This design was run with a modified .lib file in place of the original IHP SG13G2 PDK's. Gate delays, capacitances and power were changed (see the excerpt below), so these are not the results of the original IHP SG13G2. The PDK's .lef, .gds and wire RC files are unchanged.

**src/rtl/reg_bank_write_arbiter_pkg.sv**
```systemverilog
// -----------------------------------------------------------------------------
// reg_arb_pkg
// Shared definitions for the register-bank write arbiter:
//   - arb_state_e : arbiter FSM states (IDLE / GRANT / HOLD)
//   - DEF_*       : default parameter values
//   - rot_right   : rotates a requester mask so the current priority holder
//                   lands on bit 0
// Optional feature macro used by the files that import this package:
// ARB_LOCK_EN (lock / HOLD support).
// -----------------------------------------------------------------------------
package reg_arb_pkg;

    typedef enum logic [1:0] {
        IDLE  = 2'd0,
        GRANT = 2'd1,
        HOLD  = 2'd2
    } arb_state_e;

    localparam int DEF_NREQ = 4;
    localparam int DEF_DW   = 8;
    localparam int DEF_AW   = 2;

    // Upper bound on NREQ; masks are carried at this width inside rot_right.
    localparam int MAX_NREQ = 8;

    // Rotate the low n bits of v right by amt (amt < n). Bits at or above n
    // are returned as 0. After rotation, bit k corresponds to requester
    // (amt + k) mod n.
    function automatic logic [MAX_NREQ-1:0] rot_right(input logic [MAX_NREQ-1:0] v,
                                                      input int amt,
                                                      input int n);
        logic [MAX_NREQ-1:0] r;
        int src;
        r = '0;
        for (int i = 0; i < MAX_NREQ; i++) begin
            if (i < n) begin
                src = i + amt;
                if (src >= n) begin
                    src = src - n;
                end
                r[i] = v[src[2:0]];
            end
        end
        return r;
    endfunction

endpackage

```
**src/rtl/reg_bank_write_arbiter_if.sv**
```systemverilog
// -----------------------------------------------------------------------------
// reg_bank_write_arbiter_if
// Bundles the requester side and bank side of the write arbiter.
//   REQ   [NREQ]      per-requester write request (level)
//   ADDR  [NREQ*AW]   per-requester target address, requester i at [i*AW +: AW]
//   WDATA [NREQ*DW]   per-requester write data,     requester i at [i*DW +: DW]
//   LOCK  [NREQ]      per-requester lock request (only with ARB_LOCK_EN)
//   GNT   [NREQ]      one-hot registered grant pulse
//   E_OUT [2^AW]      one-hot registered bank enable
//   D_OUT [DW]        registered bank write data
//   BUSY              high while the arbiter is locked in HOLD
// Modports: master = requesters/bank (drives requests), slave = arbiter.
// Optional feature macro: ARB_LOCK_EN.
// -----------------------------------------------------------------------------
interface reg_bank_write_arbiter_if
    import reg_arb_pkg::*;
#(
    parameter int NREQ = DEF_NREQ,
    parameter int DW   = DEF_DW,
    parameter int AW   = DEF_AW
);
    logic [NREQ-1:0]      REQ;
    logic [NREQ*AW-1:0]   ADDR;
    logic [NREQ*DW-1:0]   WDATA;
`ifdef ARB_LOCK_EN
    logic [NREQ-1:0]      LOCK;
`endif
    logic [NREQ-1:0]      GNT;
    logic [(1<<AW)-1:0]   E_OUT;
    logic [DW-1:0]        D_OUT;
    logic                 BUSY;

    modport master (
        output REQ, ADDR, WDATA,
`ifdef ARB_LOCK_EN
        output LOCK,
`endif
        input  GNT, E_OUT, D_OUT, BUSY
    );

    modport slave (
        input  REQ, ADDR, WDATA,
`ifdef ARB_LOCK_EN
        input  LOCK,
`endif
        output GNT, E_OUT, D_OUT, BUSY
    );

endinterface

```
**src/rtl/reg_bank_write_arbiter_rr_pick.sv**
```systemverilog
// -----------------------------------------------------------------------------
// rr_pick
// Combinational round-robin picker.
//   req_i  [NREQ]  raw requests
//   ptr_i  [PW]    requester with top priority this cycle
//   mask_i [NREQ]  requesters allowed to compete
//   gnt_o  [NREQ]  one-hot winner (0 when nothing is eligible)
//   vld_o          a winner exists
// -----------------------------------------------------------------------------
module rr_pick
    import reg_arb_pkg::*;
#(
    parameter  int NREQ = DEF_NREQ,
    localparam int PW   = $clog2(NREQ)
) (
    input  logic [NREQ-1:0] req_i,
    input  logic [PW-1:0]   ptr_i,
    input  logic [NREQ-1:0] mask_i,
    output logic [NREQ-1:0] gnt_o,
    output logic            vld_o
);

    logic [MAX_NREQ-1:0] cand;
    logic [MAX_NREQ-1:0] rot;
    int                  idx;

    always_comb begin
        cand             = '0;
        cand[NREQ-1:0]   = req_i & mask_i;
        // Rotate so bit 0 is the pointer position; the lowest set bit is then
        // the first eligible requester in scan order ptr, ptr+1, ...
        rot   = rot_right(cand, int'(ptr_i), NREQ);
        gnt_o = '0;
        vld_o = 1'b0;
        idx   = 0;
        for (int k = 0; k < NREQ; k++) begin
            if (!vld_o && rot[k]) begin
                idx = k + int'(ptr_i);
                if (idx >= NREQ) begin
                    idx = idx - NREQ;
                end
                gnt_o[idx[PW-1:0]] = 1'b1;
                vld_o              = 1'b1;
            end
        end
    end

endmodule

```
**src/rtl/reg_bank_write_arbiter.sv**
```systemverilog
// -----------------------------------------------------------------------------
// reg_bank_write_arbiter
// Round-robin arbiter sharing the write port of a 2^AW x DW register bank
// between NREQ requesters. Each edge the first requesting index at or after
// PTR (wrapping) wins; its grant, decoded bank enable and write data are
// registered and valid for exactly the following cycle.
//   CLK   system clock, rising edge
//   RST_N asynchronous active-low reset
//   bus   reg_bank_write_arbiter_if.slave (REQ/ADDR/WDATA[/LOCK] in,
//         GNT/E_OUT/D_OUT/BUSY out)
// Optional feature macro: ARB_LOCK_EN -- a winner with LOCK set keeps the
// port (HOLD state, BUSY high, PTR frozen) until it drops LOCK or REQ.
// Without it BUSY is tied low and HOLD is never entered.
// -----------------------------------------------------------------------------
module reg_bank_write_arbiter
    import reg_arb_pkg::*;
#(
    parameter int NREQ = DEF_NREQ,
    parameter int DW   = DEF_DW,
    parameter int AW   = DEF_AW
) (
    input logic                    CLK,
    input logic                    RST_N,
    reg_bank_write_arbiter_if.slave bus
);

    localparam int PW   = $clog2(NREQ);
    localparam int NREG = 1 << AW;

    arb_state_e       state_q, state_d;
    logic [PW-1:0]    ptr_q,   ptr_d;
    logic [NREQ-1:0]  gnt_q,   gnt_d;
    logic [NREG-1:0]  e_q,     e_d;
    logic [DW-1:0]    d_q,     d_d;

    logic [NREQ-1:0]  mask;
    logic [NREQ-1:0]  pick_gnt;
    logic             pick_vld;
    logic [PW-1:0]    win_idx;
    logic [AW-1:0]    win_addr;
    logic [DW-1:0]    win_data;
    logic             hold_keep;

`ifdef ARB_LOCK_EN
    logic [PW-1:0]    hold_idx_q, hold_idx_d;
`endif

    // Lock masking: while HOLD persists only the lock owner may compete.
    always_comb begin
        mask      = '1;
        hold_keep = 1'b0;
`ifdef ARB_LOCK_EN
        if (state_q == HOLD && bus.LOCK[hold_idx_q] && bus.REQ[hold_idx_q]) begin
            hold_keep            = 1'b1;
            mask                 = '0;
            mask[hold_idx_q]     = 1'b1;
        end
`endif
    end

    rr_pick #(
        .NREQ (NREQ)
    ) u_pick (
        .req_i  (bus.REQ),
        .ptr_i  (ptr_q),
        .mask_i (mask),
        .gnt_o  (pick_gnt),
        .vld_o  (pick_vld)
    );

    // Winner index, address and data mux.
    always_comb begin
        win_idx  = '0;
        win_addr = '0;
        win_data = '0;
        for (int i = 0; i < NREQ; i++) begin
            if (pick_gnt[i]) begin
                win_idx  = PW'(i);
                win_addr = bus.ADDR[i*AW +: AW];
                win_data = bus.WDATA[i*DW +: DW];
            end
        end
    end

    // Next-state and output logic.
    always_comb begin
        state_d = state_q;
        ptr_d   = ptr_q;
        gnt_d   = '0;
        e_d     = '0;
        d_d     = d_q;
`ifdef ARB_LOCK_EN
        hold_idx_d = hold_idx_q;
`endif
        if (pick_vld) begin
            gnt_d          = pick_gnt;
            e_d[win_addr]  = 1'b1;
            d_d            = win_data;
            // PTR is frozen for grants made inside a persisting lock; every
            // other grant (including the one that enters HOLD) advances it.
            if (!hold_keep) begin
                ptr_d = (win_idx == PW'(NREQ-1)) ? '0 : win_idx + PW'(1);
            end
            state_d = GRANT;
`ifdef ARB_LOCK_EN
            if (bus.LOCK[win_idx]) begin
                state_d    = HOLD;
                hold_idx_d = win_idx;
            end
`endif
        end else begin
            state_d = IDLE;
        end
    end

    always_ff @(posedge CLK or negedge RST_N) begin
        if (!RST_N) begin
            state_q <= IDLE;
            ptr_q   <= '0;
            gnt_q   <= '0;
            e_q     <= '0;
            d_q     <= '0;
        end else begin
            state_q <= state_d;
            ptr_q   <= ptr_d;
            gnt_q   <= gnt_d;
            e_q     <= e_d;
            d_q     <= d_d;
        end
    end

`ifdef ARB_LOCK_EN
    always_ff @(posedge CLK or negedge RST_N) begin
        if (!RST_N) begin
            hold_idx_q <= '0;
        end else begin
            hold_idx_q <= hold_idx_d;
        end
    end

    assign bus.BUSY = (state_q == HOLD);
`else
    assign bus.BUSY = 1'b0;
`endif

    assign bus.GNT   = gnt_q;
    assign bus.E_OUT = e_q;
    assign bus.D_OUT = d_q;

endmodule

```
**src/flat_wrapper.sv**
```systemverilog
// flat-port wrapper written by rule: the top's interface ports become plain ports
module reg_bank_write_arbiter_flat import reg_arb_pkg::*;
#(
    parameter int NREQ = DEF_NREQ,
    parameter int DW   = DEF_DW,
    parameter int AW   = DEF_AW
)
  (CLK, RST_N, bus_REQ, bus_ADDR, bus_WDATA, bus_GNT, bus_E_OUT, bus_D_OUT, bus_BUSY);
  reg_bank_write_arbiter_if #(.NREQ(NREQ), .DW(DW), .AW(AW)) bus_i ();
  input logic CLK;
  input logic RST_N;
  input wire logic [$bits(bus_i.REQ)-1:0] bus_REQ;
  input wire logic [$bits(bus_i.ADDR)-1:0] bus_ADDR;
  input wire logic [$bits(bus_i.WDATA)-1:0] bus_WDATA;
  output wire logic [$bits(bus_i.GNT)-1:0] bus_GNT;
  output wire logic [$bits(bus_i.E_OUT)-1:0] bus_E_OUT;
  output wire logic [$bits(bus_i.D_OUT)-1:0] bus_D_OUT;
  output wire logic [$bits(bus_i.BUSY)-1:0] bus_BUSY;
  assign bus_i.REQ = bus_REQ;
  assign bus_i.ADDR = bus_ADDR;
  assign bus_i.WDATA = bus_WDATA;
  assign bus_GNT = bus_i.GNT;
  assign bus_E_OUT = bus_i.E_OUT;
  assign bus_D_OUT = bus_i.D_OUT;
  assign bus_BUSY = bus_i.BUSY;
  reg_bank_write_arbiter #(.NREQ(NREQ), .DW(DW), .AW(AW)) u_core (.CLK(CLK), .RST_N(RST_N), .bus(bus_i));
endmodule
```
**config.mk**
```make
export PLATFORM = ihp-sg13g2
export DESIGN_NAME = reg_bank_write_arbiter_flat
export DESIGN_NICKNAME = d
export VERILOG_FILES = /design/src/rtl/reg_bank_write_arbiter_pkg.sv /design/src/rtl/reg_bank_write_arbiter_if.sv /design/src/rtl/reg_bank_write_arbiter_rr_pick.sv /design/src/rtl/reg_bank_write_arbiter.sv /design/src/flat_wrapper.sv
export SDC_FILE = /design/constraint.sdc
export NUM_CORES = 1
export LEC_CHECK = 0
export ABC_AREA = 1
export BUFFER_PORTS_ARGS = -buffer_cell sg13g2_buf_1
export CELL_PAD_IN_SITES_DETAIL_PLACEMENT = 0
export CELL_PAD_IN_SITES_GLOBAL_PLACEMENT = 2
export CORE_UTILIZATION = 28
export CTS_CLUSTER_DIAMETER = 30
export DETAILED_ROUTE_END_ITERATION = 8
export LIB_FILES = /design/modified/sg13g2_stdcell_typ_1p20V_25C.lib
export PLACE_DENSITY = 0.9
export SYNTH_ARGS = -nofsm -noshare
export SYNTH_HDL_FRONTEND = slang
export SYNTH_SLANG_ARGS = --single-unit
```
**constraint.sdc**
```tcl
create_clock -name CLK -period 1.1 [get_ports CLK]
set_clock_uncertainty 0.05 [all_clocks]
set_input_delay 0.055 -clock CLK [delete_from_list [all_inputs] [get_ports CLK]]
set_output_delay 0.055 -clock CLK [all_outputs]
set_load 0.1 [all_outputs]
```
**ihp-sg13g2_excerpts/config.mk**
```make
# Excerpt of ihp-sg13g2/config.mk
# A value set with ?= is a default, which the design's own settings replace.
export DONT_USE_CELLS += \
sg13g2_lgcp_1 \
sg13g2_sighold \
sg13g2_slgcp_1 \
sg13g2_dfrbp_2
export IO_PLACER_V ?= Metal2
export IO_PLACER_H ?= Metal3
export CORE_MARGIN ?= 17.5
export PLACE_DENSITY ?= 0.65
export MIN_ROUTING_LAYER    ?= Metal2
export MAX_ROUTING_LAYER    ?= Metal5
```
**ihp-sg13g2_excerpts/tech.lef**
```lef
# Excerpt of ihp-sg13g2/lef/sg13g2_tech.lef
LAYER Metal1
  TYPE ROUTING ;
  DIRECTION HORIZONTAL ;
  PITCH 0.42 ;
  WIDTH 0.16 ;
END Metal1
LAYER Metal2
  TYPE ROUTING ;
  DIRECTION VERTICAL ;
  PITCH 0.48 ;
  WIDTH 0.20 ;
END Metal2
LAYER Metal3
  TYPE ROUTING ;
  DIRECTION HORIZONTAL ;
  PITCH 0.42 ;
  WIDTH 0.20 ;
END Metal3
LAYER Metal4
  TYPE ROUTING ;
  DIRECTION VERTICAL ;
  PITCH 0.48 ;
  WIDTH 0.20 ;
END Metal4
LAYER Metal5
  TYPE ROUTING ;
  DIRECTION HORIZONTAL ;
  PITCH 0.42 ;
  WIDTH 0.20 ;
END Metal5
# Excerpt of ihp-sg13g2/lef/sg13g2_stdcell.lef
SITE CoreSite
  CLASS CORE ;
  SIZE 0.48 BY 3.78 ;
END CoreSite
```
**ihp-sg13g2_excerpts/setRC.tcl**
```tcl
# Excerpt of ihp-sg13g2/setRC.tcl
# Resistance in kohm and capacitance in pF, per um of wire. Final timing uses extracted values instead.
set_layer_rc -layer Metal2 -resistance 2.53519E-03 -capacitance 1.69121E-04
set_layer_rc -layer Metal3 -resistance 1.54329E-03 -capacitance 1.82832E-04
set_layer_rc -layer Metal4 -resistance 6.31424E-04 -capacitance 1.66454E-04
set_layer_rc -layer Metal5 -resistance 6.84051E-04 -capacitance 8.57431E-05
set_wire_rc -signal -resistance 2.07259E-03 -capacitance 1.73072E-04
set_wire_rc -clock -resistance 2.48603E-03 -capacitance 1.44812E-04
```
**ihp-sg13g2_excerpts/modified/cells.lib**
```liberty
/* Modified .lib (not the original IHP SG13G2 values) */
/* Excerpt of the modified library that the flow read. Cells: for some kinds of gate, the type with
   the most total area after synthesis of the first run. It also covers part of the worst setup path
   after layout of the first run. Some of that path's arcs have their delay table, with only the
   index points near the path's slews and loads. The other tables are samples, cut to their first
   index points. Other cells, attributes and tables are omitted. */
/* /design/modified/sg13g2_stdcell_typ_1p20V_25C.lib (modified) */
library (sg13g2_stdcell_typ_1p20V_25C) {
  delay_model : table_lookup;
  capacitive_load_unit (1,pf);
  leakage_power_unit : "1pW";
  time_unit : "1ns";
  voltage_unit : "1V";
  nom_voltage : 1.2;
  power_lut_template (POWER_7x7ds1) {
    variable_1 : input_transition_time;
    variable_2 : total_output_net_capacitance;
  }
  lu_table_template (TIMING_DELAY_7x7ds1) {
    variable_1 : input_net_transition;
    variable_2 : total_output_net_capacitance;
  }
  power_lut_template (passive_POWER_7x1ds1) {
    variable_1 : input_transition_time;
  }
  cell (sg13g2_a21oi_1) {
    area : 9.072;
    cell_leakage_power : 66.3967;
    pin (Y) {
      direction : "output";
      function : "!((A1*A2)+B1)";
      max_capacitance : 0.3;
      timing () {
        related_pin : "A1";
        timing_sense : negative_unate;
        timing_type : combinational;
        cell_rise (TIMING_DELAY_7x7ds1) {
          index_1 ("0.0186, 0.0966");
          index_2 ("0.001, 0.0234, 0.039");
          values ( \
            "0.0347135, 0.13224, 0.198865", \
            "0.0537594, 0.15626, 0.223198" \
          );
        }
      }
    }
    pin (A1) {
      direction : "input";
      capacitance : 0.00449074;
    }
    pin (A2) {
      direction : "input";
      capacitance : 0.00454374;
    }
    pin (B1) {
      direction : "input";
      capacitance : 0.00428865;
    }
  }
  cell (sg13g2_buf_4) {
    area : 14.5152;
    pin (X) {
      direction : "output";
      function : "A";
      max_capacitance : 1.2;
      timing () {
        related_pin : "A";
        timing_sense : positive_unate;
        timing_type : combinational;
        cell_fall (TIMING_DELAY_7x7ds1) {
          index_1 ("0.0186, 0.0966, 0.174");
          index_2 ("0.001, 0.0936");
          values ( \
            "0.0586979, 0.119047", \
            "0.0938544, 0.155152", \
            "0.117053, 0.180312" \
          );
        }
      }
    }
    pin (A) {
      direction : "input";
      capacitance : 0.00481279;
    }
  }
  cell (sg13g2_buf_8) {
    area : 23.5872;
    cell_leakage_power : 685.763;
    pin (X) {
      direction : "output";
      function : "A";
      max_capacitance : 2.4;
      internal_power () {
        related_pin : "A";
        rise_power (POWER_7x7ds1) {
          index_1 ("0.0186, 0.0966, 0.174");
          index_2 ("0.001, 0.1872, 0.312");
          values ( \
            "0.0361679, 0.0403044, 0.0405136", \
            "0.0354554, 0.0383177, 0.0393074", \
            "0.0359006, 0.0377186, 0.0379446" \
          );
        }
      }
    }
    pin (A) {
      direction : "input";
      capacitance : 0.0111355;
    }
  }
  cell (sg13g2_dfrbpq_1) {
    area : 48.9888;
    cell_leakage_power : 347.151;
    pin (Q) {
      direction : "output";
      function : "IQ";
      max_capacitance : 0.3;
    }
    pin (CLK) {
      direction : "input";
      capacitance : 0.00357289;
      internal_power () {
        rise_power (passive_POWER_7x1ds1) {
          index_1 ("0.0186, 0.0966, 0.174");
          values ( \
            "0.00850604, 0.00820859, 0.00822891" \
          );
        }
      }
    }
    pin (D) {
      direction : "input";
      capacitance : 0.00183131;
    }
    pin (RESET_B) {
      direction : "input";
      capacitance : 0.00656179;
    }
    ff (IQ,IQN) {
      clear : "RESET_B'";
      clocked_on : "CLK";
      next_state : "D";
    }
  }
  cell (sg13g2_dfrbpq_2) {
    area : 50.8032;
    pin (Q) {
      direction : "output";
      function : "IQ";
      max_capacitance : 0.6;
      timing () {
        related_pin : "CLK";
        timing_sense : non_unate;
        timing_type : rising_edge;
        cell_rise (TIMING_DELAY_7x7ds1) {
          index_1 ("0.0186, 0.0966");
          index_2 ("0.001, 0.0468");
          values ( \
            "0.11891, 0.169864", \
            "0.14557, 0.196517" \
          );
        }
      }
    }
    pin (CLK) {
      direction : "input";
      capacitance : 0.00358499;
    }
    pin (D) {
      direction : "input";
      capacitance : 0.00183603;
    }
    pin (RESET_B) {
      direction : "input";
      capacitance : 0.00661863;
    }
    ff (IQ,IQN) {
      clear : "RESET_B'";
      clocked_on : "CLK";
      next_state : "D";
    }
  }
  cell (sg13g2_inv_2) {
    area : 7.2576;
    cell_leakage_power : 128.475;
    pin (Y) {
      direction : "output";
      function : "!(A)";
      max_capacitance : 0.6;
    }
    pin (A) {
      direction : "input";
      capacitance : 0.00595862;
    }
  }
  cell (sg13g2_inv_4) {
    area : 10.8864;
    pin (Y) {
      direction : "output";
      function : "!(A)";
      max_capacitance : 1.2;
      timing () {
        related_pin : "A";
        timing_sense : negative_unate;
        timing_type : combinational;
        cell_fall (TIMING_DELAY_7x7ds1) {
          index_1 ("0.0186, 0.0966");
          index_2 ("0.001, 0.0936");
          values ( \
            "0.0151261, 0.0670663", \
            "0.0297417, 0.10944" \
          );
        }
      }
    }
    pin (A) {
      direction : "input";
      capacitance : 0.0117822;
    }
  }
  cell (sg13g2_nand2_1) {
    area : 7.2576;
    cell_leakage_power : 43.8726;
    pin (Y) {
      direction : "output";
      function : "!(A*B)";
      max_capacitance : 0.3;
      timing () {
        related_pin : "A";
        timing_sense : negative_unate;
        timing_type : combinational;
        cell_fall (TIMING_DELAY_7x7ds1) {
          index_1 ("0.0186, 0.0966, 0.174");
          index_2 ("0.001, 0.0234");
          values ( \
            "0.0180896, 0.0744852", \
            "0.0317587, 0.0993594", \
            "0.0394636, 0.120719" \
          );
        }
      }
      internal_power () {
        related_pin : "B";
        rise_power (POWER_7x7ds1) {
          index_1 ("0.0186, 0.0966");
          index_2 ("0.001, 0.0234");
          values ( \
            "0.00186061, 0.00200133", \
            "0.0017151, 0.00187149" \
          );
        }
      }
    }
    pin (A) {
      direction : "input";
      capacitance : 0.00285707;
    }
    pin (B) {
      direction : "input";
      capacitance : 0.00294834;
    }
  }
  cell (sg13g2_nand2_2) {
    area : 10.8864;
    pin (Y) {
      direction : "output";
      function : "!(A*B)";
      max_capacitance : 0.6;
      timing () {
        related_pin : "B";
        timing_sense : negative_unate;
        timing_type : combinational;
        cell_rise (TIMING_DELAY_7x7ds1) {
          index_1 ("0.0186, 0.0966");
          index_2 ("0.0468, 0.078");
          values ( \
            "0.0541948, 0.0802704", \
            "0.0801024, 0.106974" \
          );
        }
      }
    }
    pin (A) {
      direction : "input";
      capacitance : 0.0055357;
    }
    pin (B) {
      direction : "input";
      capacitance : 0.005656;
    }
  }
  cell (sg13g2_nand4_1) {
    area : 10.8864;
    pin (Y) {
      direction : "output";
      function : "!(A*B*C*D)";
      max_capacitance : 0.3;
      timing () {
        related_pin : "D";
        timing_sense : negative_unate;
        timing_type : combinational;
        cell_rise (TIMING_DELAY_7x7ds1) {
          index_1 ("0.0186, 0.0966, 0.174");
          index_2 ("0.001, 0.0234, 0.039");
          values ( \
            "0.0205061, 0.0600696, 0.0865674", \
            "0.0405471, 0.0863742, 0.113137", \
            "0.0525337, 0.108244, 0.137342" \
          );
        }
      }
    }
    pin (A) {
      direction : "input";
      capacitance : 0.00284232;
    }
    pin (B) {
      direction : "input";
      capacitance : 0.00298024;
    }
    pin (C) {
      direction : "input";
      capacitance : 0.00299878;
    }
    pin (D) {
      direction : "input";
      capacitance : 0.00296935;
    }
  }
  cell (sg13g2_nor2_1) {
    area : 7.2576;
    cell_leakage_power : 82.0943;
    pin (Y) {
      direction : "output";
      function : "!(A+B)";
      max_capacitance : 0.3;
      timing () {
        related_pin : "A";
        timing_sense : negative_unate;
        timing_type : combinational;
        cell_rise (TIMING_DELAY_7x7ds1) {
          index_1 ("0.0186, 0.0966, 0.174");
          index_2 ("0.001, 0.0234");
          values ( \
            "0.029783, 0.122771", \
            "0.0465835, 0.144868", \
            "0.0557123, 0.164149" \
          );
        }
      }
    }
    pin (A) {
      direction : "input";
      capacitance : 0.0040137;
    }
    pin (B) {
      direction : "input";
      capacitance : 0.00385316;
    }
  }
  cell (sg13g2_o21ai_1) {
    area : 9.072;
    cell_leakage_power : 103.845;
    pin (Y) {
      direction : "output";
      function : "!((A1+A2)*B1)";
      max_capacitance : 0.3;
      timing () {
        related_pin : "A1";
        timing_sense : negative_unate;
        timing_type : combinational;
        cell_rise (TIMING_DELAY_7x7ds1) {
          index_1 ("0.0186, 0.0966, 0.174");
          index_2 ("0.001, 0.0234, 0.039");
          values ( \
            "0.0407733, 0.136412, 0.2019", \
            "0.0581625, 0.15618, 0.22184", \
            "0.0694692, 0.173097, 0.238997" \
          );
        }
      }
    }
    pin (A1) {
      direction : "input";
      capacitance : 0.00495618;
    }
    pin (A2) {
      direction : "input";
      capacitance : 0.00491068;
    }
    pin (B1) {
      direction : "input";
      capacitance : 0.00471816;
    }
  }
  cell (sg13g2_tielo) {
    area : 7.2576;
    cell_leakage_power : 54.9556;
    pin (L_LO) {
      direction : "output";
      function : "0";
    }
  }
}
```
# results with the modified .lib
* Word-level counts from Yosys, hierarchy flattened
Cells that the tools add are included. W data, S select, Z words.
Word-level totals: bits in registers 18, latch bits 0, RAM bits 0, bits in read-only memories 0, input bits 46, output and inout port bits 17, logic and storage cells 93, memories 0
Cells by class: $add $sub $neg 8, multiply operators 0, divide/modulo/power cells 0, order comparisons 18, eq/ne operators 1, shift-type cells 0, mux-type cells 48, bitwise operators 3, reduce and logical (&&, ||, !) cells 11
Operators by type and width (number):
- $mux W8 | 4
- $mux W4 | 6
- $mux W2 | 11
- $lt A3 B4 Y1 const B | 4
- $lt A2 B3 Y1 const B | 5
- $mux W1 | 14
- $bmux W1 S3 | 4
- $mux W3 | 4
- $or A4 B4 Y4 | 3
- $demux W1 S2 | 5
- $ge A2 B1 Y1 const B | 5
- $ge A3 B3 Y1 const B | 3
- $sub A3 B3 Y3 const B | 3
- $logic_and A1 B1 Y1 | 8
- $add A2 B2 Y3 const A | 2
- $add A1 B2 Y3 const A | 1
- $ge A2 B3 Y1 const B | 1
- $logic_not A1 Y1 | 3
- $sub A2 B3 Y3 const B | 1
- $add A2 B1 Y2 const B | 1
- $eq A2 B2 Y1 const B | 1

* Logic depth before layout (Yosys ltp)
Gate-level depths: netlist of the first run.
depth after elaboration 29, depth in mapped cells 17, mapped depth without buffers 17

* By module
From an unflattened synthesis of the first run, not the netlist that was laid out.
Second synthesis, totals: cells, all modules 214, area total of the unflattened synthesis 2478.5 µm²
By module, submodules not included:
- reg_bank_write_arbiter | times used 1, cells each 139, area each 1856.1 µm², sequential area each 881.8 µm²
- rr_pick | times used 1, cells each 75, area each 622.3 µm², sequential area each 0.0 µm²

* Least setup slack after synthesis of the first run
No wires, ideal clock.
path kind register -> register, from register u_core.ptr_q[1], to register u_core.e_q[1], in the netlist u_core.bus.E_OUT[1], library setup time 84 ps, arrival 781 ps, data required time 966 ps, slack 185 ps, stages on the path, launching flop included 17, path buffers 1, period minus slack after synthesis 915 ps, cell sequence dfrbpq_1 > inv_2 > nand2_2 > nand2_1 > nand2_2 > nand2_2 > nand2_2 > nand2_2 > nand2_2 > nand2_2 > inv_2 > nand2_2 > buf_8 > nand2_2 > nand2_2 > nor2_2 > nor2b_1
Between the ends: longest elaborated chain between the ends 23, elaborated cells on any way between the ends 74, classes of those cells add/sub: 7; order compare: 14; mux: 39; bitwise: 3; reduce/logical: 11
Ends and longest elaborated chain:
- start: declaration | line reg_bank_write_arbiter.sv:31 | logic [PW-1:0] ptr_q, ptr_d;
- start signal: assignment | line reg_bank_write_arbiter.sv:125 | ptr_q <= ptr_d;
- $add A1 B2 Y3 (tied with other cells) | line reg_bank_write_arbiter_pkg.sv:37, reg_bank_write_arbiter_rr_pick.sv:38
- $sub A3 B3 Y3 (tied with other cells) | line reg_bank_write_arbiter_rr_pick.sv:40 | idx = idx - NREQ;
- $mux W3 (tied with other cells) | line reg_bank_write_arbiter_rr_pick.sv:39 | if (idx >= NREQ) begin
- $mux W2 (tied with other cells) | line reg_bank_write_arbiter_rr_pick.sv:37 | if (!vld_o && rot[k]) begin
- $lt A2 B3 Y1 (implied by the code) (tied with other cells) | line reg_bank_write_arbiter_rr_pick.sv:42 | gnt_o[idx[PW-1:0]] = 1'b1;
- $logic_and A1 B1 Y1 (implied by the code) (tied with other cells) | line reg_bank_write_arbiter_rr_pick.sv:42
- $mux W1 (implied by the code) (tied with other cells) | line reg_bank_write_arbiter_rr_pick.sv:42
- $demux W1 S2 (tied with other cells) | line reg_bank_write_arbiter_rr_pick.sv:42
- (+5 left out)
- $mux W4 | line reg_bank_write_arbiter_rr_pick.sv:37
- $mux W2 (4 in series) | line reg_bank_write_arbiter.sv:77 | if (pick_gnt[i]) begin
- $lt A2 B3 Y1 (implied by the code) or $ge A2 B1 Y1 (tied branches) | line reg_bank_write_arbiter.sv:97 | e_d[win_addr] = 1'b1;
- $logic_and A1 B1 Y1 (implied by the code) | line reg_bank_write_arbiter.sv:97
- $mux W1 (implied by the code) | line reg_bank_write_arbiter.sv:97
- $demux W1 S2 | line reg_bank_write_arbiter.sv:97
- $mux W4 * | line reg_bank_write_arbiter.sv:95 | if (pick_vld) begin
- net u_core.e_d[1] | line reg_bank_write_arbiter.sv:33 | logic [NREG-1:0] e_q, e_d;
- end signal: assignment | line reg_bank_write_arbiter.sv:121 | e_q <= '0;
- end signal: assignment | line reg_bank_write_arbiter.sv:127 | e_q <= e_d;
- end: declaration | line reg_bank_write_arbiter.sv:33
The timed path passes the listed nets; every way through them passes the cells marked *. The select of a mux whose other input is x is not followed. A chain may end at the register's enable or synchronous reset.

* Worst setup path in the final report of the first run
from register u_core.ptr_q[0], to register u_core.d_q[3], in the netlist u_core.bus.D_OUT[3]
Between the ends: longest elaborated chain between the ends 18, elaborated cells on any way between the ends 68, classes of those cells add/sub: 7; order compare: 12; mux: 36; bitwise: 3; reduce/logical: 10
Ends and longest elaborated chain:
- $add A1 B2 Y3 (tied with other cells) | line reg_bank_write_arbiter_pkg.sv:37, reg_bank_write_arbiter_rr_pick.sv:38
- $sub A3 B3 Y3 (tied with other cells) | line reg_bank_write_arbiter_rr_pick.sv:40
- $mux W3 (tied with other cells) | line reg_bank_write_arbiter_rr_pick.sv:39
- $mux W2 (tied with other cells) | line reg_bank_write_arbiter_rr_pick.sv:37
- $lt A2 B3 Y1 (implied by the code) (tied with other cells) | line reg_bank_write_arbiter_rr_pick.sv:42
- $logic_and A1 B1 Y1 (implied by the code) (tied with other cells) | line reg_bank_write_arbiter_rr_pick.sv:42
- $mux W1 (implied by the code) (tied with other cells) | line reg_bank_write_arbiter_rr_pick.sv:42
- $demux W1 S2 (tied with other cells) | line reg_bank_write_arbiter_rr_pick.sv:42
- $or A4 B4 Y4 (no source line) or $logic_not A1 Y1 (tied branches)
- $mux W4 or $logic_and A1 B1 Y1 (tied branches) | line reg_bank_write_arbiter_rr_pick.sv:37
- $or A4 B4 Y4 (no source line) or $mux W1 (tied branches)
- $mux W4 or $logic_not A1 Y1 (tied branches) | line reg_bank_write_arbiter_rr_pick.sv:37
- $or A4 B4 Y4 (no source line) or $logic_and A1 B1 Y1 (tied branches)
- $mux W4 | line reg_bank_write_arbiter_rr_pick.sv:37
- $mux W8 (4 in series) | line reg_bank_write_arbiter.sv:77
- end signal: assignment | line reg_bank_write_arbiter.sv:122 | d_q <= '0;
- end signal: assignment | line reg_bank_write_arbiter.sv:128 | d_q <= d_d;
- end: declaration | line reg_bank_write_arbiter.sv:34 | logic [DW-1:0] d_q, d_d;
Parallel ways exist; a longest one is shown, timed or not. The select of a mux whose other input is x is not followed.

* Cells and area after synthesis of the first run, for the excerpt's cell types
Instances and area:
- dfrbpq_1 | number 18, area of all instances 881.8 µm²
- nand2_1 | number 84, area of all instances 609.6 µm²
- nand2_2 | number 15, area of all instances 163.3 µm²
- nand4_1 | number 12, area of all instances 130.6 µm²
- buf_8 | number 3, area of all instances 70.8 µm²
- nor2_1 | number 8, area of all instances 58.1 µm²
- inv_2 | number 4, area of all instances 29.0 µm²
- o21ai_1 | number 3, area of all instances 27.2 µm²
- buf_4 | number 1, area of all instances 14.5 µm²
- inv_4 | number 1, area of all instances 10.9 µm²
- a21oi_1 | number 1, area of all instances 9.1 µm²
- tielo | number 1, area of all instances 7.3 µm²
- types not in the excerpt (9) | number 36, area of all instances 324.8 µm²
- all cells | number 187, area of all instances 2336.9 µm²

* Cell delays on the worst setup path of the routed design of the first run
Extracted parasitics: loads include the wires, and delays are computed at the effective capacitance, not at the whole load.
Launch: path kind register -> register, clock arrival at the launching flip-flop 0.1772 ns
Arc by arc:
- dfrbpq_2 | arc CLK->Q, edges rise->rise, input wire delay 0.0000 ns, input slew 0.0375 ns, fanout 4, load capacitance 0.0380 pF, cell delay 0.1661 ns
- inv_4 | arc A->Y, edges rise->fall, input wire delay 0.0008 ns, input slew 0.0622 ns, fanout 7, load capacitance 0.0367 pF, cell delay 0.0492 ns
- buf_4 | arc A->X, edges fall->fall, input wire delay 0.0001 ns, input slew 0.0381 ns, fanout 4, load capacitance 0.0146 pF, cell delay 0.0763 ns
- nand2b_1 | arc B->Y, edges fall->rise, input wire delay 0.0001 ns, input slew 0.0247 ns, fanout 1, load capacitance 0.0041 pF, cell delay 0.0224 ns
- nand2_1 | arc A->Y, edges rise->fall, input wire delay 0.0000 ns, input slew 0.0189 ns, fanout 2, load capacitance 0.0107 pF, cell delay 0.0426 ns
- o21ai_1 | arc A1->Y, edges fall->rise, input wire delay 0.0001 ns, input slew 0.0421 ns, fanout 4, load capacitance 0.0250 pF, cell delay 0.1489 ns
- nand4_1 | arc C->Y, edges rise->fall, input wire delay 0.0005 ns, input slew 0.1656 ns, fanout 2, load capacitance 0.0109 pF, cell delay 0.1229 ns
- nand2_2 | arc B->Y, edges fall->rise, input wire delay 0.0001 ns, input slew 0.0947 ns, fanout 7, load capacitance 0.0482 pF, cell delay 0.0803 ns
- buf_8 | arc A->X, edges rise->rise, input wire delay 0.0007 ns, input slew 0.0688 ns, fanout 5, load capacitance 0.0225 pF, cell delay 0.0833 ns
- nand2_1 | arc A->Y, edges rise->fall, input wire delay 0.0002 ns, input slew 0.0249 ns, fanout 1, load capacitance 0.0046 pF, cell delay 0.0284 ns
- nand4_1 | arc D->Y, edges fall->rise, input wire delay 0.0000 ns, input slew 0.0228 ns, fanout 1, load capacitance 0.0040 pF, cell delay 0.0269 ns
- nand2b_1 | arc A_N->Y, edges rise->rise, input wire delay 0.0000 ns, input slew 0.0246 ns, fanout 1, load capacitance 0.0032 pF, cell delay 0.0366 ns
End of the path: arrival 1.0637 ns, data required time 1.1484 ns, slack 0.0847 ns

# results with the modified .lib
==> results_dict.tcl, run 1 <==
set metrics [dict create \
    status "completed" \
    grt_usage_pct 5.194 \
    cp.arrival_ps 1060 \
    crit_path_max_fanout 7 \
    synth_cell_type_count 21 \
    die_area_um2 15970 \
    drt-pass1-iter-count 6 \
    hold_path_startpoint "bus_WDATA[10]" \
    rsz0062_at_grt "false" \
    syn-num-nets 233 \
    setup_violations 0 \
    power_frac_comb_pct 67.5 \
    holdWs_ps 4.273 \
    portBuffers 61 \
    setup-tns-final_ps 0 \
    setup_ws_ps 84.67 \
    fin_crit_sh_pct 92.30 \
    synth_seq_cells 18 \
    power.leakage_uw 0.2772 \
    drtIter0Drc 72 \
    power_switching_uw 2476 \
    crit_type "flop to flop" \
    num_antenna_cells 0 \
    tap_cells 0 \
    postRouteWirelength_mm 5.883 \
    cts_sinks 18 \
    min_period_ps 1015 \
    coreArea_um2 7887 \
    yosys_warnings 1 \
    postLayoutCellArea_um2 3413 \
    dpl-instance-area_um2 2821 \
    initial_core_util_pct 29.63 \
    internal_power_uw 2291 \
    cts_buffers 5 \
    pre_cts_ws_ps 41.31 \
    powerDensity_nw_per_um2 1397 \
    highest_layer "Metal4" \
    antenna_found_initial 0 \
    multi_input_area_um2 1277 \
    synth_top_area_share_pct 37.73 \
    ys.flop_type "dfrbpq_1" \
    crit_required_ps 1150 \
    grt_pass1_wl_mm 9.208 \
    syn_to_final_growth_pct 46.04 \
    viasPerCell 4.986 \
    slew_headroom_pct 83.34 \
    cts_setup_buffers 0 \
    route.metal3.wl_mm 2.576 \
    synth_area_leaders "dfrbpq_1, nand2_1, nand2_2" \
    pwr-share-clk_pct 7.8 \
    yosys.area.top_type "dfrbpq_1" \
    min_delay_path_depth 4 \
    critPathLaunchType "flop" \
    fp.dieW_um 126.4 \
    vdd_drop_max_mv 11.91 \
    n_fill_cell 513 \
    reg2reg_slack_ps 80 \
    grt_pass1_vias 1491 \
    syn_area_per_cell_um2 12.50 \
    hp-class "primary input to flop" \
    p_sw_share_pct 51.94 \
    fin_nets 335 \
    rr_endpoint "u_core.bus.D_OUT[3]$_DFFE_PN0P_" \
    wl_metal4_um 145 \
    endpoint_kind "flop" \
    r2r_cells 11 \
    tritoncts "built" \
    htreeDepth 2 \
    drc 0 \
    place_congestion 0.5966 \
    row_count 23 \
    io_pins 63 \
    synth_cells 187 \
    tightest_slew_ps 417.8 \
    antenna_left 0 \
    metal2_length_mm 3.162 \
    drive_gt1_share_pct 15.92 \
    clkTransAtPathRegs_ps 40 \
    grt_max_degree 9 \
    wl_per_cell_um 20.36 \
    reg2reg_from "u_core.ptr_q[0]$_DFFE_PN0P_" \
    slew_violations 0 \
    cts_buffer_depth 2 \
    seq_power_share_pct 24.7 \
    fmax_mhz 984.9 \
    grt_overflow 0 \
    root_buffer "buf_4" \
    seq_area_um2 885.4 \
    syn_area_um2 2337 \
    drv_fanout 0 \
    clock_latency_ps 180 \
    worstHoldEndpoint "u_core.bus.D_OUT[2]$_DFFE_PN0P_" \
    dp_hpwl_mm 4.744 \
    maxCapViolations 0 \
    vias 1441 \
    die_h_um 126.4 \
    ys_seq_area_share_pct 37.73 \
    hold_viol_final 0 \
]
-- flip-flops by register name, summed over array words and instances, names as in the netlist --
name              flops
u_core.bus.GNT        4
u_core.bus.D_OUT      8
u_core.bus.E_OUT      4
u_core.ptr_q          2
-- power groups by stage --
| stage | combinational, µW | clock (µW) | sequential, µW |
|---|---|---|---|
| 2_1_floorplan | 1650 | 0 | 2010 |
| 3_3_place_gp | 3120 | 0 | 1170 |
| 3_5_place_dp | 3120 | 0 | 1170 |
| 4_1_cts | 3180 | 382 | 1170 |
| 5_1_grt | 3520 | 412 | 1200 |
| 6_report | 3220 | 373 | 1180 |
-- cell families after synthesis --
group,after synthesis,synth area share (%)
other,1,0.3106
DFF,18,37.73
AOI/OAI and AO/OA,4,1.553
buffers and inverters,17,7.609
and+or+nand+nor,147,52.80
-- final cells by class --
cell class	instances	area share [%]
Tie cell	1	0.2127
Timing Repair Buffer	102	31.69
Clock buffer	7	2.658
Sequential cell	18	25.94
Multi-Input combinational cell	151	37.43
Inverter	10	2.073
-- placed cells by master (no fill, tap or decap), types with 2 or more instances in the layout --
| master | instances |
|---|---|
| buf_1 | 65 |
| buf_2 | 5 |
| buf_4 | 6 |
| buf_8 | 4 |
| dfrbpq_1 | 16 |
| dfrbpq_2 | 2 |
| dlygate4sd3_1 | 29 |
| inv_1 | 5 |
| inv_2 | 3 |
| inv_4 | 2 |
| nand2_1 | 84 |
| nand2_2 | 15 |
| nand2b_1 | 11 |
| nand3_1 | 6 |
| nand4_1 | 12 |
| nor2_1 | 6 |
| nor2_2 | 7 |
| nor2b_1 | 4 |
| o21ai_1 | 3 |
-- worst max path at each step --
stage	from	endpoint	cells past startpoint
3_3_place_gp	u_core.ptr_q[0]$_DFFE_PN0P_	u_core.bus.D_OUT[4]$_DFFE_PN0P_	14
3_5_place_dp	u_core.ptr_q[0]$_DFFE_PN0P_	u_core.bus.E_OUT[2]$_DFF_PN0_	16
5_1_grt	u_core.ptr_q[0]$_DFFE_PN0P_	u_core.bus.D_OUT[3]$_DFFE_PN0P_	11
6_report	u_core.ptr_q[0]$_DFFE_PN0P_	u_core.bus.D_OUT[3]$_DFFE_PN0P_	11
2_1_floorplan	u_core.ptr_q[1]$_DFFE_PN0P_	u_core.bus.E_OUT[1]$_DFF_PN0_	16
4_1_cts	u_core.ptr_q[0]$_DFFE_PN0P_	u_core.bus.E_OUT[2]$_DFF_PN0_	16
-- critical path, cell delays in order (launching register included) --
cell	delay (ps)
dfrbpq_2	170
inv_4	50
buf_4	80
nand2b_1	20
nand2_1	40
o21ai_1	150
nand4_1	120
nand2_2	80
buf_8	80
nand2_1	30
nand4_1	30
nand2b_1	40
-- synthesized netlist by cell type (2+ instances only) --
| cell | count |
|---|---|
| buf_2 | 2 |
| buf_8 | 3 |
| dfrbpq_1 | 18 |
| inv_1 | 5 |
| inv_2 | 4 |
| nand2_1 | 84 |
| nand2_2 | 15 |
| nand2b_1 | 11 |
| nand3_1 | 6 |
| nand4_1 | 12 |
| nor2_1 | 8 |
| nor2_2 | 5 |
| nor2b_1 | 4 |
| o21ai_1 | 3 |
-- through the flow --
step / instances / power, µW / utilization (%)
after global placement: 253 / 4289 / 35.77
after global routing: 289 / 5138 / 43.27
final: 289 / 4767 / 43.27
after floorplan: 187 / 3657 / -
after detailed placement: 253 / 4285 / 35.77
after CTS: 288 / 4725 / 42.72
-- metal layers --
metal   vias to the layer above  global-route usage (%)
Metal1                      800                       -
Metal2                      619                   13.08
Metal3                       22                   8.063
Metal4                        0                  0.2681
Metal5                        -                       0
-- repair_timing --
action,4_1_cts,5_1_grt
hold buffers,28,1
setup endpoints to repair,0,13
endpoints found under the hold margin,8,1
resized for setup,0,8
(Power assumes the default switching activity.)
==> run 2, diff against run 1 <==
- GPL_TIMING_DRIVEN: not set -> 0
# results with the modified .lib
==> run 2 against run 1 <==
  * Combinational power increased by 18%
  * Clock power hardly changed
  * Power grew 12%
  * Final cell count grew 4.8%
  * Die area did not move
  * Register-to-register slack got worse by 70 ps
  * Core utilization increased by 3.7 points
  * Sequential power about the same
  * Critical path depth rose by 8
  * Worst setup slack got worse by 70 ps
  * Critical endpoint is now u_core.bus.E_OUT[1]$_DFF_PN0_
  * Largest power group unchanged
  * Highest routed layer unchanged
==> results_dict.tcl, run 2 (synthesis gave the netlist of run 1 again) <==
set metrics [dict create \
    status "completed" \
    drc 0 \
    rsz0062_at_grt "true" \
    cts_buffer_depth 2 \
    fp.dieW_um 126.4 \
    drv_fanout 0 \
    holdWs_ps 2.812 \
    die_area_um2 15970 \
    clock_latency_ps 180 \
    cts_sinks 18 \
    power.leakage_uw 0.2667 \
    tightest_slew_ps 413.8 \
    io_pins 63 \
    largest_reg_flops 8 \
    setup_violations 0 \
    drive_gt1_share_pct 19.80 \
    hold_viol_final 0 \
    tap_cells 0 \
    hp-class "primary input to flop" \
    grt_usage_pct 5.568 \
    drt-pass1-iter-count 4 \
    critPathLaunchType "flop" \
    fin_crit_sh_pct 98.62 \
    vdd_drop_max_mv 47.53 \
    htreeDepth 2 \
    endpoint_kind "flop" \
    row_count 23 \
    wl_per_cell_um 21.34 \
    dp_hpwl_mm 4.865 \
    viasPerCell 4.941 \
    grt_max_degree 9 \
    portBuffers 61 \
    syn_to_final_growth_pct 58.46 \
    grt_overflow 0 \
    crit_type "flop to flop" \
    layout_commonest_cell "nand2_1" \
    slew_violations 0 \
    place_congestion 0.5552 \
    tritoncts "built" \
    cp.arrival_ps 1130 \
    initial_core_util_pct 29.63 \
    cts_buffers 5 \
    antenna_found_initial 0 \
    min_period_ps 1085 \
    crit_required_ps 1150 \
    coreArea_um2 7887 \
    die_h_um 126.4 \
    grt_pass1_vias 1490 \
    root_buffer "buf_4" \
    fin_nets 349 \
    slew_headroom_pct 83.50 \
    setup-tns-final_ps 0 \
    maxCapViolations 0 \
    grt_pass1_wl_mm 9.684 \
    vias 1497 \
    final_util_pct 46.95 \
    fmax_mhz 921.8 \
    setup_ws_ps 15.15 \
    layout_common_cells "nand2_1, buf_1, dlygate4sd3_1" \
    crit_path_max_fanout 8 \
    postRouteWirelength_mm 6.465 \
    n_fill_cell 487 \
    powerDensity_nw_per_um2 1444 \
    drtIter0Drc 81 \
    clkTransAtPathRegs_ps 40 \
    num_antenna_cells 0 \
    antenna_left 0 \
    pre_cts_ws_ps -240.0 \
]
-- run 2: cell count changes in the layout (fill, tap and decap cells not counted), sizes merged --
cell / before / now
buf: 80 / 92
dlygate4sd3: 29 / 31
-- run 2: what timing repair did --
item                                    CTS  global route
pin swaps                                 2             6
hold buffers                             31             0
cloned                                    0             0
resized for setup                        21            14
endpoints found under the setup margin   13            12
hold endpoints to repair                  8             0
setup buffers                             1             6
-- run 2: worst paths after layout --
path,from,end,slack [ps],depth (start not counted)
worst min register to register,u_core.bus.D_OUT[6]$_DFFE_PN0P_,u_core.bus.D_OUT[6]$_DFFE_PN0P_,150,2
max in group asynchronous,RST_N,u_core.ptr_q[0]$_DFFE_PN0P_,510,3
worst min-delay path,bus_WDATA[20],u_core.bus.D_OUT[4]$_DFFE_PN0P_,3,4
worst max-delay path,u_core.ptr_q[0]$_DFFE_PN0P_,u_core.bus.E_OUT[1]$_DFF_PN0_,20,19
min in group asynchronous,RST_N,u_core.bus.D_OUT[0]$_DFFE_PN0P_,190,2
worst max register to register,u_core.ptr_q[0]$_DFFE_PN0P_,u_core.bus.E_OUT[1]$_DFF_PN0_,20,19
-- run 2: through the flow --
step	instance area [µm²]	total power [µW]	instances
6_report	3703	5346	303
3_5_place_dp	2852	4327	258
3_3_place_gp	2780	4228	248
2_1_floorplan	2337	3657	187
4_1_cts	3551	5033	297
5_1_grt	3703	5719	303
-- run 2: layout make-up --
| type | instances | area, µm² | area share, % |
|---|---|---|---|
| flip-flops and latches | 18 | 885.4 | 23.91 |
| multi-input cells | 151 | 1310 | 35.37 |
| plain buffers | 7 | 110.7 | 2.989 |
| repair buffers | 109 | 1228 | 33.17 |
| inverters | 10 | 70.76 | 1.911 |
| tie cells | 1 | 7.258 | 0.1960 |
| clock buffers | 7 | 90.72 | 2.450 |
-- run 2: worst max-delay path: stages (launching register included) --
cell and delay, ps:
dfrbpq_2 150, buf_8 70, buf_16 70, nand2_2 50
inv_4 30, nor2_2 20, nand2_2 20, nand2_2 50
nand2_2 20, nand2_2 30, nand2_2 20, nand2_2 20
inv_2 30, nand2_2 40, buf_8 70, buf_16 70
nand2_2 20, nand2_2 30, nor2_2 70, nor2b_2 70
-- run 2: power breakdown --
part	switching, µW	internal [µW]	total [µW]
sequential	103	1070	1170
combinational	2360	1440	3800
clock	175	198	373
-- run 2: routing by layer --
metal | GRT usage [%] | share of wire [%] | vias up | wire [µm]
Metal3 | 8.288 | 40 | 27 | 2615
Metal1 | - | - | 831 | -
Metal5 | 0 | 0 | - | 0
Metal2 | 14.78 | 58 | 639 | 3724
Metal4 | 0 | 1.9 | 0 | 126
